<file path="src/rtl/decoder_buffer_req_seq_pkg.sv">
// Shared types and constants for the bitstream buffer request sequencer.
// Holds the FSM state enum, the stride helper and the default FIFO/credit sizes.
`ifndef CORE_ADDRWIDTH
`define CORE_ADDRWIDTH 32
`endif

package decoder_pkg;

   typedef enum logic [2:0] {
      S_IDLE,
      S_ISSUE,
      S_DRAIN,
      S_DONE,
      S_FLUSH
   } buf_seq_state_e;

   localparam int DEF_DMEM_DATA_WIDTH = 64;
   localparam int DEF_FIFO_DEPTH      = 8;
   localparam int DEF_MAX_OUTSTANDING = 4;

   function automatic int stride_bytes(input int dw);
      return dw / 8;
   endfunction

   localparam int DEF_STRIDE = stride_bytes(DEF_DMEM_DATA_WIDTH);

endpackage

</file>
<file path="src/rtl/decoder_buffer_req_seq_if.sv">
// Memory request/response and bitstream stream bundle of the sequencer.
// master: sequencer side (req valid/addr, bs valid/data out); slave: env side.
interface decoder_buffer_req_seq_if #(
   parameter int AW = 32,
   parameter int DW = 64
) ();

   logic          mem_req_valid_o;
   logic [AW-1:0] mem_req_addr_o;
   logic          mem_req_ready_i;
   logic          mem_rsp_valid_i;
   logic [DW-1:0] mem_rsp_data_i;
   logic          bs_valid_o;
   logic [DW-1:0] bs_data_o;
   logic          bs_ready_i;

   modport master (
      output mem_req_valid_o, mem_req_addr_o,
      output bs_valid_o, bs_data_o,
      input  mem_req_ready_i, mem_rsp_valid_i,
      input  mem_rsp_data_i, bs_ready_i
   );

   modport slave (
      input  mem_req_valid_o, mem_req_addr_o,
      input  bs_valid_o, bs_data_o,
      output mem_req_ready_i, mem_rsp_valid_i,
      output mem_rsp_data_i, bs_ready_i
   );

endinterface

</file>
<file path="src/rtl/decoder_buf_fifo.sv">
// Synchronous response FIFO; data visible the cycle after push, no bypass.
// Ports: push_i/data_i, pop_i/data_o, clear_i, full_o, empty_o, count_o.
module decoder_buf_fifo #(
   parameter int WIDTH = 64,
   parameter int DEPTH = 8,
   localparam int PW = $clog2(DEPTH),
   localparam int CW = $clog2(DEPTH + 1)
) (
   input  logic             clk_i,
   input  logic             rst_ni,
   input  logic             push_i,
   input  logic [WIDTH-1:0] data_i,
   input  logic             pop_i,
   input  logic             clear_i,
   output logic [WIDTH-1:0] data_o,
   output logic             full_o,
   output logic             empty_o,
   output logic [CW-1:0]    count_o
);

   logic [WIDTH-1:0] r_mem [DEPTH];
   logic [PW-1:0]    r_wr;
   logic [PW-1:0]    r_rd;
   logic [CW-1:0]    r_cnt;
   logic             w_pop;
   logic             w_push;

   assign full_o  = (r_cnt == CW'(DEPTH));
   assign empty_o = (r_cnt == '0);
   assign count_o = r_cnt;
   assign w_pop   = pop_i && !empty_o;
   // a pop in the same cycle frees the slot for a push when full
   assign w_push  = push_i && (!full_o || w_pop);
   assign data_o  = empty_o ? '0 : r_mem[r_rd];

   always_ff @(posedge clk_i) begin
      if (w_push && !clear_i) r_mem[r_wr] <= data_i;
   end

   always_ff @(posedge clk_i) begin
      if (!rst_ni || clear_i) begin
         r_wr  <= '0;
         r_rd  <= '0;
         r_cnt <= '0;
      end else begin
         if (w_push) r_wr <= r_wr + PW'(1);
         if (w_pop)  r_rd <= r_rd + PW'(1);
         unique case ({w_push, w_pop})
            2'b10:   r_cnt <= r_cnt + CW'(1);
            2'b01:   r_cnt <= r_cnt - CW'(1);
            default: r_cnt <= r_cnt;
         endcase
      end
   end

   a_no_overflow: assert property (@(posedge clk_i) disable iff (!rst_ni)
      !(push_i && full_o && !w_pop && !clear_i));

endmodule

</file>
<file path="src/rtl/decoder_buffer_req_seq.sv">
// Walks [base, end) in dmem-word strides issuing credit-limited reads; data into a FIFO.
// Ports: start/flush/base/end in, bus (mem req/rsp, bs stream), cur_addr/busy/done/err out.
// Optional DECODER_BUF_REQ_PERF_EN adds perf_stall_cnt_o and perf_req_cnt_o.
`ifndef CORE_ADDRWIDTH
`define CORE_ADDRWIDTH 32
`endif

module decoder_buffer_req_seq
   import decoder_pkg::*;
#(
   parameter int dmem_data_width = DEF_DMEM_DATA_WIDTH,
   parameter int acc_addr_width  = `CORE_ADDRWIDTH,
   parameter int FIFO_DEPTH      = DEF_FIFO_DEPTH,
   parameter int MAX_OUTSTANDING = DEF_MAX_OUTSTANDING
) (
   input  logic                      clk_i,
   input  logic                      rst_ni,
   input  logic                      start_i,
   input  logic                      flush_i,
   input  logic [acc_addr_width-1:0] base_i,
   input  logic [acc_addr_width-1:0] end_i,
   decoder_buffer_req_seq_if.master  bus,
   output logic [acc_addr_width-1:0] cur_addr_o,
   output logic                      busy_o,
   output logic                      done_o,
`ifdef DECODER_BUF_REQ_PERF_EN
   output logic [31:0]               perf_stall_cnt_o,
   output logic [31:0]               perf_req_cnt_o,
`endif
   output logic                      err_o
);

   localparam int AW = acc_addr_width;
   localparam int OW = $clog2(MAX_OUTSTANDING + 1);
   localparam int CW = $clog2(FIFO_DEPTH + 1);
   localparam int SW = ((OW > CW) ? OW : CW) + 1;
   localparam logic [AW-1:0] STEP = AW'(stride_bytes(dmem_data_width));
   localparam logic [AW-1:0] MASK = STEP - AW'(1);

   buf_seq_state_e r_state;
   buf_seq_state_e w_next;
   logic          r_start_q;
   logic          r_err;
   logic [AW-1:0] r_cur;
   logic [AW-1:0] r_end;
   logic [OW-1:0] r_out;
   logic          w_rise;
   logic          w_bad;
   logic          w_credit;
   logic          w_req_v;
   logic          w_hs;
   logic          w_rsp;
   logic          w_push;
   logic          w_pop;
   logic          w_clear;
   logic          w_full;
   logic          w_empty;
   logic          w_bs_valid;
   logic [CW-1:0] w_cnt;
   logic [SW-1:0] w_used;
   logic [AW-1:0] w_nxt_addr;

   assign w_rise     = start_i && !r_start_q;
   assign w_bad      = (|(base_i & MASK)) || (|(end_i & MASK))
                    || (end_i < base_i);
   // credits cover both in-flight reads and FIFO occupancy
   assign w_used     = SW'(r_out) + SW'(w_cnt);
   assign w_credit   = (r_out < OW'(MAX_OUTSTANDING))
                    && (w_used < SW'(FIFO_DEPTH));
   assign w_nxt_addr = r_cur + STEP;
   assign w_hs       = w_req_v && bus.mem_req_ready_i;
   // a response with nothing outstanding is ignored
   assign w_rsp      = bus.mem_rsp_valid_i && (r_out != '0);
   assign w_clear    = flush_i || (r_state == S_FLUSH);
   assign w_push     = w_rsp && !w_clear;
   assign w_bs_valid = !w_empty;
   assign w_pop      = w_bs_valid && bus.bs_ready_i;

   assign bus.mem_req_valid_o = w_req_v;
   assign bus.mem_req_addr_o  = r_cur;
   assign bus.bs_valid_o      = w_bs_valid;
   assign cur_addr_o          = r_cur;
   assign busy_o              = (r_state != S_IDLE);
   assign done_o              = (r_state == S_DONE);
   assign err_o               = r_err;

   always_comb begin
      w_next  = r_state;
      w_req_v = 1'b0;
      unique case (r_state)
         S_IDLE: begin
            if (w_rise)
               w_next = (w_bad || base_i == end_i) ? S_DONE : S_ISSUE;
         end
         S_ISSUE: begin
            w_req_v = w_credit;
            if (w_req_v && bus.mem_req_ready_i && w_nxt_addr == r_end)
               w_next = S_DRAIN;
         end
         S_DRAIN: if (r_out == '0) w_next = S_DONE;
         S_DONE:  w_next = S_IDLE;
         S_FLUSH: if (r_out == '0) w_next = S_IDLE;
         default: w_next = S_IDLE;
      endcase
      if (flush_i && r_state != S_IDLE) begin
         w_next  = S_FLUSH;
         w_req_v = 1'b0;
      end
   end

   always_ff @(posedge clk_i) begin
      if (!rst_ni) begin
         r_state   <= S_IDLE;
         // track the level through reset so a held start cannot relaunch
         r_start_q <= start_i;
         r_err     <= 1'b0;
         r_cur     <= '0;
         r_end     <= '0;
         r_out     <= '0;
      end else begin
         r_state   <= w_next;
         r_start_q <= start_i;
         if (r_state == S_IDLE && w_rise) begin
            r_cur <= base_i;
            r_end <= end_i;
            r_err <= w_bad;
         end else if (w_hs) begin
            r_cur <= w_nxt_addr;
         end
         unique case ({w_hs, w_rsp})
            2'b10:   r_out <= r_out + OW'(1);
            2'b01:   r_out <= r_out - OW'(1);
            default: r_out <= r_out;
         endcase
      end
   end

   decoder_buf_fifo #(
      .WIDTH (dmem_data_width),
      .DEPTH (FIFO_DEPTH)
   ) u_fifo (
      .clk_i   (clk_i),
      .rst_ni  (rst_ni),
      .push_i  (w_push),
      .data_i  (bus.mem_rsp_data_i),
      .pop_i   (w_pop),
      .clear_i (w_clear),
      .data_o  (bus.bs_data_o),
      .full_o  (w_full),
      .empty_o (w_empty),
      .count_o (w_cnt)
   );

`ifdef DECODER_BUF_REQ_PERF_EN
   logic [31:0] r_stall;
   logic [31:0] r_reqc;
   logic        w_stall;

   assign w_stall = (r_state == S_ISSUE) && !flush_i
                 && ((w_req_v && !bus.mem_req_ready_i) || !w_credit);

   always_ff @(posedge clk_i) begin
      if (!rst_ni || (r_state == S_IDLE && w_rise)) begin
         r_stall <= '0;
         r_reqc  <= '0;
      end else begin
         if (w_stall && r_stall != '1) r_stall <= r_stall + 32'd1;
         if (w_hs && r_reqc != '1)     r_reqc  <= r_reqc + 32'd1;
      end
   end

   assign perf_stall_cnt_o = r_stall;
   assign perf_req_cnt_o   = r_reqc;
`endif

   a_rsp_proto: assert property (@(posedge clk_i) disable iff (!rst_ni)
      !(bus.mem_rsp_valid_i && r_out == '0));

   a_fifo_room: assert property (@(posedge clk_i) disable iff (!rst_ni)
      !(w_push && w_full && !w_pop));

endmodule

</file>
<file path="src/flat_wrapper.sv">
// flat-port wrapper written by rule: the top's interface ports become plain ports
module decoder_buffer_req_seq_flat import decoder_pkg::*;
#(
   parameter int dmem_data_width = DEF_DMEM_DATA_WIDTH,
   parameter int acc_addr_width  = `CORE_ADDRWIDTH,
   parameter int FIFO_DEPTH      = DEF_FIFO_DEPTH,
   parameter int MAX_OUTSTANDING = DEF_MAX_OUTSTANDING
)
  (clk_i, rst_ni, start_i, flush_i, base_i, end_i, cur_addr_o, busy_o, done_o, err_o, bus_mem_req_valid_o, bus_mem_req_addr_o, bus_bs_valid_o, bus_bs_data_o, bus_mem_req_ready_i, bus_mem_rsp_valid_i, bus_mem_rsp_data_i, bus_bs_ready_i);
  decoder_buffer_req_seq_if #(.AW((32)), .DW((64))) bus_i ();
  input  logic clk_i;
  input  logic rst_ni;
  input  logic start_i;
  input  logic flush_i;
  input  logic [acc_addr_width-1:0] base_i;
  input  logic [acc_addr_width-1:0] end_i;
  output logic [acc_addr_width-1:0] cur_addr_o;
  output logic busy_o;
  output logic done_o;
  output logic err_o;
  output wire logic [$bits(bus_i.mem_req_valid_o)-1:0] bus_mem_req_valid_o;
  output wire logic [$bits(bus_i.mem_req_addr_o)-1:0] bus_mem_req_addr_o;
  output wire logic [$bits(bus_i.bs_valid_o)-1:0] bus_bs_valid_o;
  output wire logic [$bits(bus_i.bs_data_o)-1:0] bus_bs_data_o;
  input wire logic [$bits(bus_i.mem_req_ready_i)-1:0] bus_mem_req_ready_i;
  input wire logic [$bits(bus_i.mem_rsp_valid_i)-1:0] bus_mem_rsp_valid_i;
  input wire logic [$bits(bus_i.mem_rsp_data_i)-1:0] bus_mem_rsp_data_i;
  input wire logic [$bits(bus_i.bs_ready_i)-1:0] bus_bs_ready_i;
  assign bus_mem_req_valid_o = bus_i.mem_req_valid_o;
  assign bus_mem_req_addr_o = bus_i.mem_req_addr_o;
  assign bus_bs_valid_o = bus_i.bs_valid_o;
  assign bus_bs_data_o = bus_i.bs_data_o;
  assign bus_i.mem_req_ready_i = bus_mem_req_ready_i;
  assign bus_i.mem_rsp_valid_i = bus_mem_rsp_valid_i;
  assign bus_i.mem_rsp_data_i = bus_mem_rsp_data_i;
  assign bus_i.bs_ready_i = bus_bs_ready_i;
  decoder_buffer_req_seq #(.dmem_data_width(dmem_data_width), .acc_addr_width(acc_addr_width), .FIFO_DEPTH(FIFO_DEPTH), .MAX_OUTSTANDING(MAX_OUTSTANDING)) u_core (.clk_i(clk_i), .rst_ni(rst_ni), .start_i(start_i), .flush_i(flush_i), .base_i(base_i), .end_i(end_i), .bus(bus_i), .cur_addr_o(cur_addr_o), .busy_o(busy_o), .done_o(done_o), .err_o(err_o));
endmodule
</file>
<file path="config.mk">
export PLATFORM = asap7
export DESIGN_NAME = decoder_buffer_req_seq_flat
export DESIGN_NICKNAME = d
export VERILOG_FILES = /design/src/rtl/decoder_buffer_req_seq_pkg.sv /design/src/rtl/decoder_buffer_req_seq_if.sv /design/src/rtl/decoder_buf_fifo.sv /design/src/rtl/decoder_buffer_req_seq.sv /design/src/flat_wrapper.sv
export SDC_FILE = /design/constraint.sdc
export NUM_CORES = 1
export LEC_CHECK = 0
export BUFFER_PORTS_ARGS = -buffer_cell BUFx3_ASAP7_75t_R
export CAP_MARGIN = 30
export CORE_MARGIN = 1.2
export CORE_UTILIZATION = 55
export CORNER = TC
export DETAILED_ROUTE_END_ITERATION = 16
export GPL_TIMING_DRIVEN = 0
export PLACE_DENSITY = 0.8
export SLEW_MARGIN = 20
export SYNTH_ARGS = -nofsm -noshare
export SYNTH_HDL_FRONTEND = slang
export SYNTH_SLANG_ARGS = --single-unit
</file>
<file path="constraint.sdc">
# times in ps, capacitances in fF
create_clock -name clk_i -period 425 [get_ports clk_i]
set_clock_uncertainty 20 [all_clocks]
set_input_delay 21.25 -clock clk_i [delete_from_list [all_inputs] [get_ports clk_i]]
set_output_delay 21.25 -clock clk_i [all_outputs]
set_load 1 [all_outputs]
</file>
Word level (Yosys, flattened, before mapping)
Memory sizes are Yosys's and may differ from the RTL's. A register that Yosys moved wholly into a read port is not among the register bits. Cells that the tools add are included. W data, S select, Z words.

Bits in latches: 0. Flip-flop bits (word level): 82. Memory bits (read-only): 0. RAM bits: 512. Memories: 1. Word-level logic and storage cells: 97.

Memories: u_core.u_fifo.r_mem (depth 8, width 64, read ports 1, clocked after memory_dff 1, wr ports 1, RTL line decoder_buf_fifo.sv:21) `logic [WIDTH-1:0] r_mem [DEPTH];`.

Divide/modulo/power cells: 0. Magnitude comparators: 3. $add $sub $neg: 8. $mul: 0. Mux-type cells: 18. Shift operators: 0. Reduce and logical (&&, ||, !) cells: 37. Eq/ne operators: 19. Bitwise gates (word level): 1.

Operators with widths (number): $eq A32 B32 Y1 (2); $mux W32 (2); $mux W64 (1); $add A32 B4 Y32 const B (1); $lt A32 B32 Y1 (1); $mux W3 (7); $logic_and A1 B1 Y1 (13); $pmux W3 S4 (1); $add A3 B1 Y3 const B (3); $ne A3 B1 Y1 const B (3); $pmux W4 S2 (1); $reduce_and A4 Y1 (2); $eq A3 B2 Y1 const B (2); $logic_not A3 Y1 (2); $logic_or A1 B1 Y1 (6); $ne A2 B1 Y1 const B (3); $pmux W3 S2 (1); $reduce_bool A2 Y1 (3); $reduce_bool A3 Y1 (2); $reduce_or A3 Y1 (2); $add A3 B4 Y5 (1); $logic_not A1 Y1 (5); $lt A5 B4 Y1 const B (1); $add A4 B1 Y4 const B (1); other kinds (15) (20).

Longest topological paths before layout
Gate-level depths: netlist (run 1).

Depth after elaboration: 9. Mapped depth: 12. Mapped depth without buffers: 12.

Hierarchy
Synthesis (run 1) repeated with hierarchy kept, for this count alone.

Cells, all modules: 3489. Area total of the unflattened synthesis: 440.229 µm².

By module, submodules not included: decoder_buf_fifo (instances 1, cells an instance 2797, area each 357.458 µm², sequential area each 153.090 µm²); decoder_buffer_req_seq (instances 1, cells an instance 692, area each 82.771 µm², sequential area each 20.995 µm²).

Least setup slack after synthesis (run 1)
Ideal clock, no wire load.

Path kind: register to register. Start point: register u_core.r_cur[18], in the netlist u_core.bus.mem_req_addr_o[18]. End point: register u_core.r_state[1]. Setup slack: -48.7 ps. Data required time: 384.7 ps. Stages on the path, launching flop included: 12. Data arrival time: 433.3 ps. Buffers on the path: 2. Cell sequence: DFFHQNx1 > BUFx2 > OR5x2 > BUFx8 > OR3x1 > NOR2x1 > XNOR2x2 > OR5x2 > OR5x1 > OR5x1 > AOI211x1 > AO32x2.

Longest elaborated chain between the ends: 5.

RTL lines: start, declared (RTL line decoder_buffer_req_seq.sv:44) `logic [AW-1:0] r_cur;`; start signal, assigned (RTL line decoder_buffer_req_seq.sv:124) `r_cur <= base_i;`; start signal, assigned (RTL line decoder_buffer_req_seq.sv:128) `r_cur <= w_nxt_addr;`; $add A32 B4 Y32 (RTL line decoder_buffer_req_seq.sv:70) `assign w_nxt_addr = r_cur + STEP;`; $eq A32 B32 Y1 (RTL line decoder_buffer_req_seq.sv:97) `if (w_req_v && bus.mem_req_ready_i && w_nxt_addr == r_end)`; $logic_and A1 B1 Y1 (RTL line decoder_buffer_req_seq.sv:97); $ne A2 B1 Y1 (no line); $reduce_and A4 Y1 (no line); end signal, assigned (RTL line decoder_buffer_req_seq.sv:121) `r_state <= w_next;`; end, declared (RTL line decoder_buffer_req_seq.sv:40) `buf_seq_state_e r_state;`.

Every way passes these cells. A chain may end at the register's enable or synchronous reset.

Worst setup path in the final report (run 1)
Start point: register u_core.r_cur[13], in the netlist u_core.bus.mem_req_addr_o[13]. End point: register u_core.r_state[1].

Same word-level chain as after synthesis.

==> results.cfg, run 1 <==
[outcome]
run_status = complete, but fails checks
violations_in_the_final_reports = negative setup slack

[global_route]
grt_start_max_net_pins = 26
grt_first_pass_wirelength_um = 16400
grt.total_usage = 0.141
grt_overflow = 0
via_count_of_the_first_global_routing_pass = 31100

[drt]
m3_length_um = 5520
route.detailed.drc = 0
detailroute.wirelength.m4_um = 1340
initialDrtViolationCount = 866
wl_m2_um = 3740
avgRoutedWirePerCell_um = 2.37
vias_per_cell = 7.41
detail_route.wirelength_um = 10900
vias = 34200
drt-pass1-iter-count = 6
ant_nets = 0

[cells_and_area]
multi_input_area_um2 = 214
relative_area_change_from_synthesis_to_final_layout_pct = 21.9
final_layout_size_suffix_gt1_frac = 0.392
post_layout_nonfiller_instances = 4616
antenna_cells_inserted = 0
fillers = 3633
final_nets = 4471
seqCellArea_um2 = 174
postLayoutCoreUtil = 0.678

[timing]
grt_setup_unrepaired = true
finalHoldWorstSlack_ps = 6.89
fmax_ghz = 2.09
final_count_of_hold_timing_violations = 0
finalCriticalPeriod_ps = 479
worst_slew_margin_rel = 0.625
setup-tns-final_ps = -98.8
worstMarginPinSlew_ps = 120
final.period_utilization = 1.13
final_ws_setup_ps = -53.7
finalSetupViolCount = 2
drv_slew = 0

[clock_tree]
tritoncts_num_sinks = 597
clock_tree.root_cell = BUFx8_ASAP7_75t_R
clk_latency_ps = 95
clk_transition_reported_paths_ps = 17
tritoncts.num_buffers = 34
number_of_buffers_between_clock_root_and_the_deepest_sink = 3
clock_tree.htree_level_count = 2
cts_tree = done

[run]
maxCapViolations = 0

[critical_path]
critical_path.endpoint_type = flip-flop
path_delay_family = simple AND/OR/NAND/NOR gates
timing.critical_path.from_type = flip-flop
required_ps = 487
slowest_delay_ps = 63
timing.critical_path.slowest_stage_cell = DFFHQNx1_ASAP7_75t_R
worst-path-buf-inv = 1
timing.critical_path.arrival_ps = 540
reg2regPathDepth = 10
cpMostUsedCell = OR5x1_ASAP7_75t_R
worstPathCellList = OR4x2 -> OR3x2 -> BUFx6f -> OR3x1 -> AO32x1 -> OR4x1 -> OR5x1 -> OR5x1 -> AOI211x1 -> AO32x2
critical_path.max_fanout = 5
cp.depth = 10
critical_path_class = flip-flop to flip-flop

[logic_synthesis]
ys_ff_latch = 597
primary_ff_master_synth = DFFHQNx1_ASAP7_75t_R
netlist-cell-type-count = 44
synth_nets = 3594
synth_async_sr_flop_share = 0
synthTopCellsByArea = DFFHQNx1_ASAP7_75t_R (41%), NOR2x1_ASAP7_75t_R (11%), AO21x1_ASAP7_75t_R (11%)
fraction_of_post_synthesis_cell_area_in_the_top_cell_type_by_area = 0.410
synth_compound_area_frac = 0.223
synth_adder_area_share = 0.00497
ys_warn_count = 1
ys_seq_area_frac = 0.410
post_synth_xor_area_fraction = 0.0287
synth_area_per_cell_um2 = 0.123
dominant_cell_type_by_area_after_synthesis = DFFHQNx1_ASAP7_75t_R
synth_area_um2 = 425
synth_simple_gate_area_frac = 0.246
syn-instance-count = 3457
synth_comb_area_leader = simple AND/OR/NAND/NOR gates

[die]
fp.coreArea_um2 = 764
fp.dieW_um = 30.2
die_area_um2 = 912
io-pin-count = 268
std_cell_rows = 102
start_util = 0.556
die_height_um = 30.2

[place]
place.detailed.instances = 3979
dpl.hpwl_um = 7280
io_buffers = 266
globalplace.congestion = 0.587

[power_and_ir_drop]
static-leakage-power_nw = 531
totalPowerFinal_w = 0.00492
power.ir.vdd_worst_v = 0.00406
power_density_nw_per_um2 = 9490

[worst_hold_path]
timing.hold.worst_path_depth = 6
hold_path.class = input port to flip-flop
metrics by stage:
step,area (um2),setup WS (ps)
6_report,518,-53.7
5_1_grt,518,-57.9
4_1_cts,514,-64.4
3_5_place_dp,456,-85.0
3_3_place_gp,456,-87.3
2_1_floorplan,425,-44.0
synth_stat cells (7+ instances only):
library cell and count:
OR3x1_ASAP7_75t_R 153, DFFHQNx1_ASAP7_75t_R 597, INVx1_ASAP7_75t_R 353, NOR2x1_ASAP7_75t_R 555
AO32x1_ASAP7_75t_R 24, OR4x1_ASAP7_75t_R 8, XNOR2x2_ASAP7_75t_R 63, XOR2x2_ASAP7_75t_R 12
OA211x2_ASAP7_75t_R 306, BUFx2_ASAP7_75t_R 284, AND3x1_ASAP7_75t_R 91, OR2x2_ASAP7_75t_R 11
AO21x1_ASAP7_75t_R 525, AND4x1_ASAP7_75t_R 7, AND2x2_ASAP7_75t_R 30, OA21x2_ASAP7_75t_R 49
NAND2x1_ASAP7_75t_R 303, MAJx2_ASAP7_75t_R 13
routing by layer:
layer  track usage  share of wire  vias up
M7               0              0        -
M6               0       0.000091        0
M5          0.0319          0.032        4
M4          0.0324           0.12      281
M3           0.304           0.50     2439
M2           0.313           0.34    18300
M1               -              -    13200
where the power goes:
part	leakage, nW	switching, W	internal, W	total, W
logic	379	0.000613	0.000843	0.00146
registers	129	0.000139	0.00197	0.00211
clock network	24.1	0.000610	0.000742	0.00135
cell usage in the layout, fill, tap and decap left out, drive strengths merged:
cell,n
NOR3,5
AND2,30
NAND3,1
NAND2,303
AND3,91
AO22,6
OA31,1
AOI211,2
OR4,14
FA,2
AOI21,3
OA221,1
OAI21,6
XNOR2,64
MAJ,13
OR3,155
OAI22,5
INV,362
OR5,7
AO21,525
CKINVDC,1
AOI22,1
OA211,306
BUF,1188
XOR2,12
AND4,7
NOR2,555
DFFHQN,597
AOI221,3
OA22,1
OA21,49
OR2,12
AO32,25
AND5,1
AO221,6
what timing repair did:
action                                  4_1_cts  5_1_grt
pin swaps                                     8       15
resized for setup                           147       45
setup buffers                                 9       34
endpoints found under the setup margin      563      466
cloned                                        0        1
hold buffers                                535        0
hold endpoints to repair                    592        0
sequential cells by signal, summed over array words and instances, names as in the netlist, named ones only:
register                   cells
u_core.u_fifo.r_mem          512
u_core.bus.mem_req_addr_o     32
u_core.r_end                  32
u_core.u_fifo.count_o          4
u_core.r_out                   3
u_core.r_state                 3
u_core.u_fifo.r_rd             3
u_core.u_fifo.r_wr             3
u_core.err_o                   1
u_core.r_start_q               1
layout make-up:
cell class / instances / share of cell area
Clock buffer: 52 / 0.0283
Sequential cell: 597 / 0.336
Timing Repair Buffer: 845 / 0.128
Inverter: 353 / 0.0298
Buffer: 291 / 0.0485
Multi-Input combinational cell: 2212 / 0.413
Clock inverter: 10 / 0.00222
Tap cell: 256 / 0.0144
worst register-to-register path, stage delays in order (launching register included):
cell                  delay [ps]
DFFHQNx1_ASAP7_75t_R          63
OR4x2_ASAP7_75t_R             57
OR3x2_ASAP7_75t_R             47
BUFx6f_ASAP7_75t_R            26
OR3x1_ASAP7_75t_R             35
AO32x1_ASAP7_75t_R            38
OR4x1_ASAP7_75t_R             34
OR5x1_ASAP7_75t_R             42
OR5x1_ASAP7_75t_R             57
AOI211x1_ASAP7_75t_R          18
AO32x2_ASAP7_75t_R            29
kinds of logic (layout without fill, tap and decap cells):
kind of cell | count (synthesis) | in the layout
AND/OR/NAND/NOR | 1181 | 1181
buffers and inverters | 648 | 1551
AO/OA/AOI/OAI | 940 | 940
adder cells (fa/ha/maj) | 15 | 15
XOR/XNOR | 76 | 76
flip-flops | 597 | 597
worst paths after layout:
kind                                 start                    endpoint  slack (ps)
max          u_core.bus.mem_req_addr_o[13]           u_core.r_state[1]         -54
max reg2reg  u_core.bus.mem_req_addr_o[13]           u_core.r_state[1]         -54
min                         bus_bs_ready_i       u_core.u_fifo.r_rd[1]           7
min reg2reg     u_core.u_fifo.r_mem[5][11]  u_core.u_fifo.r_mem[5][11]          51
Note: power is estimated with default switching activity, not from simulation.
==> run 2: changes to the inputs <==
--- a/config.mk
+++ b/config.mk
@@ -8,11 +8,12 @@
 export BUFFER_PORTS_ARGS = -buffer_cell BUFx3_ASAP7_75t_R
 export CAP_MARGIN = 30
 export CORE_MARGIN = 1.2
-export CORE_UTILIZATION = 55
+export CORE_UTILIZATION = 56
 export CORNER = TC
+export CTS_BUF_LIST = BUFx8_ASAP7_75t_R
 export DETAILED_ROUTE_END_ITERATION = 16
 export GPL_TIMING_DRIVEN = 0
-export PLACE_DENSITY = 0.8
+export PLACE_DENSITY = 0.81
 export SLEW_MARGIN = 20
 export SYNTH_ARGS = -nofsm -noshare
 export SYNTH_HDL_FRONTEND = slang
==> run 2 against run 1 <==
Net effect:
- the run still ends with negative setup slack unresolved
- first-iteration DRC count is 16% lower
- non-clock buffer count down 21
- worst hold slack lost 1.2 ps
- clock-buffer cell count is 32 higher
- clock power is 5% lower
- largest power group unchanged
- cell area is 0.17% lower
- die area fell by 1.6%
- final cell count rose by 0.71%
- worst setup slack worse by 3.5 ps
- utilization rose by 1.2 points
- critical path type unchanged
- sequential power barely moved
==> results.cfg, run 2 (same netlist as run 1, synthesis figures left out) <==
[drt]
avgRoutedWirePerCell_um = 2.37
vias = 34500
detail_route.wirelength_um = 11000
vias_per_cell = 7.43
drt-pass1-iter-count = 4
route.detailed.drc = 0
initialDrtViolationCount = 725
detailroute.wirelength.m4_um = 1350
m3_length_um = 5510
wl_m2_um = 3790
ant_nets = 0

[cells_and_area]
finish.instance_area_um2 = 517
largest-register = u_core.u_fifo.r_mem
largest_register_ffs = 512
final_layout_size_suffix_gt1_frac = 0.391
antenna_cells_inserted = 0
postLayoutCoreUtil = 0.690
final_nets = 4488
most_common_library_cell_in_the_layout_ignoring_fill_and_taps = BUFx2_ASAP7_75t_R
mostFrequentLayoutCells = BUFx2_ASAP7_75t_R (689), DFFHQNx1_ASAP7_75t_R (593), NOR2x1_ASAP7_75t_R (554)
relative_area_change_from_synthesis_to_final_layout_pct = 21.7

[die]
fp.coreArea_um2 = 750
die_height_um = 30.0
fp.dieW_um = 30.0
start_util = 0.567
die_area_um2 = 897
std_cell_rows = 101
io-pin-count = 268

[timing]
finalSetupViolCount = 38
grt_setup_unrepaired = true
worst_slew_margin_rel = 0.635
fmax_ghz = 2.07
final.period_utilization = 1.13
finalHoldWorstSlack_ps = 5.74
final_ws_setup_ps = -57.2
worstMarginPinSlew_ps = 117
finalCriticalPeriod_ps = 482
drv_slew = 0
final_count_of_hold_timing_violations = 0

[critical_path]
required_ps = 484
critical_path.endpoint_type = flip-flop
timing.critical_path.from_type = flip-flop
worstSetupEndpoint = u_core.r_state[1]
reg2regPathDepth = 10
critical_path.max_fanout = 6
worst_r2r_startpoint = u_core.bus.mem_req_addr_o[13]
worstSetupStartpoint = u_core.bus.mem_req_addr_o[13]
r2r-end = u_core.r_state[1]
ff2ff_setup_slack_ps = -57
critical_path_class = flip-flop to flip-flop
timing.critical_path.arrival_ps = 541

[place]
io_buffers = 266
dpl.hpwl_um = 7260
detailed_place.area_um2 = 456
placement.setup.worst_slack_ps = -86.0
globalplace.congestion = 0.589

[global_route]
via_count_of_the_first_global_routing_pass = 31300
grt.total_usage = 0.142
grt_start_max_net_pins = 20
grt_first_pass_wirelength_um = 16500
grt_overflow = 0

[worst_hold_path]
hold_path_startpoint = base_i[24]
hold_path.class = input port to flip-flop

[clock_tree]
clock_tree.root_cell = BUFx8_ASAP7_75t_R
tritoncts_num_sinks = 597
number_of_buffers_between_clock_root_and_the_deepest_sink = 3
clk_latency_ps = 92
clk_transition_reported_paths_ps = 17
tritoncts.num_buffers = 72
clock_tree.htree_level_count = 3
cts_tree = done

[outcome]
run_status = complete, but fails checks
violations_in_the_final_reports = negative setup slack

[power_and_ir_drop]
power.ir.vdd_worst_v = 0.00506
static-leakage-power_nw = 528
power_density_nw_per_um2 = 9350

[run]
maxCapViolations = 0
==> run 2: cell count changes in the layout (fill, tap and decap cells not counted), moves of 2 or more <==
cell / delta
BUFx10_ASAP7_75t_R: -6
BUFx3_ASAP7_75t_R: +3
BUFx8_ASAP7_75t_R: +79
INVx2_ASAP7_75t_R: +5
INVx3_ASAP7_75t_R: -3
BUFx4f_ASAP7_75t_R: -12
INVx6_ASAP7_75t_R: -2
BUFx2_ASAP7_75t_R: -23
BUFx16f_ASAP7_75t_R: -32
BUFx6f_ASAP7_75t_R: +6
BUFx24_ASAP7_75t_R: -4
INVx1_ASAP7_75t_R: +24
INVx4_ASAP7_75t_R: +2
==> run 2: through the flow <==
| stage | std cells | TNS [ps] | power (W) |
|---|---|---|---|
| 4_1_cts | 4623 | -110 | 0.00479 |
| 2_1_floorplan | 3457 | -68.7 | 0.00314 |
| 5_1_grt | 4649 | -670 | 0.00495 |
| 6_report | 4649 | -171 | 0.00484 |
| 3_5_place_dp | 3976 | -11359 | 0.00345 |
| 3_3_place_gp | 3976 | -10245 | 0.00344 |
==> run 2: timing repair <==
item | 4_1_cts | 5_1_grt
setup endpoints to repair | 563 | 541
setup buffers | 11 | 28
hold buffers | 518 | 0
pin swaps | 10 | 12
cloned | 0 | 1
hold endpoints to repair | 591 | 0
resized for setup | 100 | 99
==> run 2: critical path: stages (launching register included) <==
cell and delay, ps:
DFFHQNx1_ASAP7_75t_R 65, OR4x2_ASAP7_75t_R 57, OR3x2_ASAP7_75t_R 47, BUFx6f_ASAP7_75t_R 26, OR3x1_ASAP7_75t_R 32, AO32x1_ASAP7_75t_R 37
OR4x1_ASAP7_75t_R 34, OR5x1_ASAP7_75t_R 46, OR5x1_ASAP7_75t_R 56, AOI211x1_ASAP7_75t_R 17, AO32x2_ASAP7_75t_R 29
==> run 2: layout make-up <==
class	count	area (um2)
Fill cell	3643	232
Multi-Input combinational cell	2212	214
Sequential cell	597	174
Timing Repair Buffer	824	64.7
Buffer	291	25.3
Inverter	353	15.4
Clock buffer	84	14.7
Tap cell	253	7.38
Clock inverter	35	1.81
==> run 2: report_power, final <==
group	total [W]	leakage [nW]	internal [W]	switching (W)
registers	0.00212	129	0.00198	0.000140
clock network	0.00128	21.4	0.000685	0.000593
logic	0.00144	378	0.000832	0.000610
total	0.00484	528	0.00350	0.00134
==> run 2: worst min-delay path by stage <==
stage | cells after the start | slack [ps] | end
after floorplan | 0 | -9 | u_core.r_start_q
after global placement | 1 | 9 | u_core.r_start_q
after detailed placement | 1 | 9 | u_core.r_start_q
after CTS | 6 | 0.02 | u_core.bus.mem_req_addr_o[18]
after global routing | 6 | 2 | u_core.bus.mem_req_addr_o[5]
final | 6 | 6 | u_core.bus.mem_req_addr_o[24]
==> run 2: layer usage <==
metal | share of wire | vias to the layer above | GRT usage
M3 | 0.50 | 2542 | 0.299
M2 | 0.34 | 18400 | 0.322
M6 | 0.000091 | 2 | 0
M1 | - | 13200 | -
M4 | 0.12 | 339 | 0.0342
M7 | 0 | - | 0
M5 | 0.034 | 6 | 0.0369
==> run 3: changes to the inputs <==
--- a/config.mk
+++ b/config.mk
@@ -7,6 +7,7 @@
 export LEC_CHECK = 0
 export BUFFER_PORTS_ARGS = -buffer_cell BUFx3_ASAP7_75t_R
 export CAP_MARGIN = 30
+export CORE_ASPECT_RATIO = 2
 export CORE_MARGIN = 1.2
 export CORE_UTILIZATION = 56
 export CORNER = TC
==> run 3 against run 2 <==
Net effect:
- the run still ends with negative setup slack unresolved
- worst setup slack worse by 16 ps
- sequential power hardly changed
- routed wire length is 6.9% higher
- via count is 0.13% higher
- flip-flop and latch count stayed put
- total power is 0.16% lower
- largest cell class unchanged
==> results.cfg, run 3 (same netlist as run 1, synthesis figures left out) <==
[cells_and_area]
fillers = 3683
seqCellArea_um2 = 174
multi_input_area_um2 = 214
final_nets = 4486
mostFrequentLayoutCells = BUFx2_ASAP7_75t_R (695), DFFHQNx1_ASAP7_75t_R (594), NOR2x1_ASAP7_75t_R (554)
relative_area_change_from_synthesis_to_final_layout_pct = 21.9
largest-register = u_core.u_fifo.r_mem
final_layout_size_suffix_gt1_frac = 0.391
most_common_library_cell_in_the_layout_ignoring_fill_and_taps = BUFx2_ASAP7_75t_R
antenna_cells_inserted = 0
postLayoutCoreUtil = 0.692
finish.instance_area_um2 = 518
largest_register_ffs = 512

[critical_path]
cpMostUsedCell = OR4x1_ASAP7_75t_R
timing.critical_path.arrival_ps = 556
critical_path_class = flip-flop to flip-flop
timing.critical_path.from_type = flip-flop
critical_path.max_fanout = 6
critical_path.endpoint_type = flip-flop
slowest_delay_ps = 69
required_ps = 482
timing.critical_path.slowest_stage_cell = DFFHQNx1_ASAP7_75t_R
worstPathCellList = OR4x2 -> OR3x2 -> BUFx6f -> BUFx3 -> OR4x1 -> AOI21x1 -> XNOR2x2 -> OR4x1 -> OR5x1 -> AOI211x1 -> AO32x2

[die]
fp.coreArea_um2 = 748
fp.dieW_um = 21.9
die_height_um = 41.4
start_util = 0.568
io-pin-count = 268
die_area_um2 = 905
std_cell_rows = 143

[clock_tree]
cts_tree = done
clk_latency_ps = 93
clock_tree.htree_level_count = 3
clk_transition_reported_paths_ps = 16
number_of_buffers_between_clock_root_and_the_deepest_sink = 3
tritoncts_num_sinks = 597
clock_tree.root_cell = BUFx8_ASAP7_75t_R
tritoncts.num_buffers = 66

[drt]
vias_per_cell = 7.38
ant_nets = 0
detail_route.wirelength_um = 11800
avgRoutedWirePerCell_um = 2.52
drt-pass1-iter-count = 4
route.detailed.drc = 0
vias = 34600
initialDrtViolationCount = 652

[run]
maxCapViolations = 0

[power_and_ir_drop]
static-leakage-power_nw = 526
power_density_nw_per_um2 = 9320
power.ir.vdd_worst_v = 0.00397

[place]
io_buffers = 266
detailed_place.area_um2 = 457
globalplace.congestion = 0.600
dpl.hpwl_um = 8180

[global_route]
grt.total_usage = 0.152
grt_start_max_net_pins = 13
via_count_of_the_first_global_routing_pass = 32500
grt_overflow = 0
grt_first_pass_wirelength_um = 17300

[outcome]
violations_in_the_final_reports = negative setup slack
run_status = complete, but fails checks

[timing]
final.period_utilization = 1.17
finalSetupViolCount = 40
worst_slew_margin_rel = 0.595
finalHoldWorstSlack_ps = 8.43
final_ws_setup_ps = -73.4
finalCriticalPeriod_ps = 498
grt_setup_unrepaired = true
worstMarginPinSlew_ps = 130
drv_slew = 0
fmax_ghz = 2.01
final_count_of_hold_timing_violations = 0

[worst_hold_path]
hold_path.class = input port to flip-flop
==> run 3: changes by cell type in the layout (fill, tap and decap cells not counted), sizes merged <==
cell	delta
INV	+1
BUF	+1
==> run 3: routing by layer <==
layer,part of all wire,GRT usage,vias to the layer above,wire [um]
M7,0,0,-,0
M6,0,0,0,0
M5,0.059,0.0640,0,698
M4,0.093,0.0433,420,1100
M3,0.56,0.367,2350,6650
M2,0.28,0.256,18600,3340
M1,-,-,13200,-
==> run 3: per-stage QoR <==
| step | power, W | cells | setup slack (ps) | TNS, ps |
|---|---|---|---|---|
| 2_1_floorplan | 0.00314 | 3457 | -44.0 | -68.7 |
| 3_3_place_gp | 0.00346 | 4009 | -104 | -10239 |
| 3_5_place_dp | 0.00347 | 4009 | -106 | -10813 |
| 4_1_cts | 0.00479 | 4668 | -79.3 | -149 |
| 5_1_grt | 0.00493 | 4684 | -79.6 | -1174 |
| 6_report | 0.00483 | 4684 | -73.4 | -254 |
==> run 3: worst paths after layout <==
check / slack, ps / from / depth (start not counted) / to
worst min register to register: 51 / u_core.u_fifo.r_rd[1] / 2 / flip-flop
worst max-delay path: -73 / u_core.bus.mem_req_addr_o[13] / 11 / u_core.r_state[1]
worst max register to register: -73 / u_core.bus.mem_req_addr_o[13] / 11 / u_core.r_state[1]
worst min-delay path: 8 / base_i[6] / 6 / u_core.bus.mem_req_addr_o[6]
==> run 3: layout make-up <==
class                      instances  area share
timing repair buffer             827       0.125
clock buffer                      81      0.0273
buffer                           292      0.0495
sequential                       597       0.336
multi-input combinational       2212       0.413
tap                              286      0.0161
clock inverter                    36     0.00340
inverter                         353      0.0298
==> run 3: report_power, final <==
group          leakage, nW  switching, W  internal, W
logic                  377      0.000625     0.000831
clock network         20.6      0.000593     0.000661
registers              129      0.000145      0.00198
total                  526       0.00136      0.00347
==> run 3: critical path, delay by kind of cell, from the launching register on <==
kind | cells | cell delay [ps]
and+or+nand+nor | 5 | 236
DFF | 1 | 69
AOI/OAI and AO/OA | 3 | 65
buffers and inverters | 2 | 49
xor gates and xnor gates | 1 | 40
==> run 3: timing repair <==
| action | in CTS | in global routing |
|---|---|---|
| setup endpoints to repair | 539 | 560 |
| hold buffers | 532 | 2 |
| gates cloned | 0 | 0 |
| gates resized for setup | 103 | 105 |
| hold endpoints to repair | 591 | 6 |
| setup buffers | 10 | 17 |
| pin swaps | 10 | 12 |
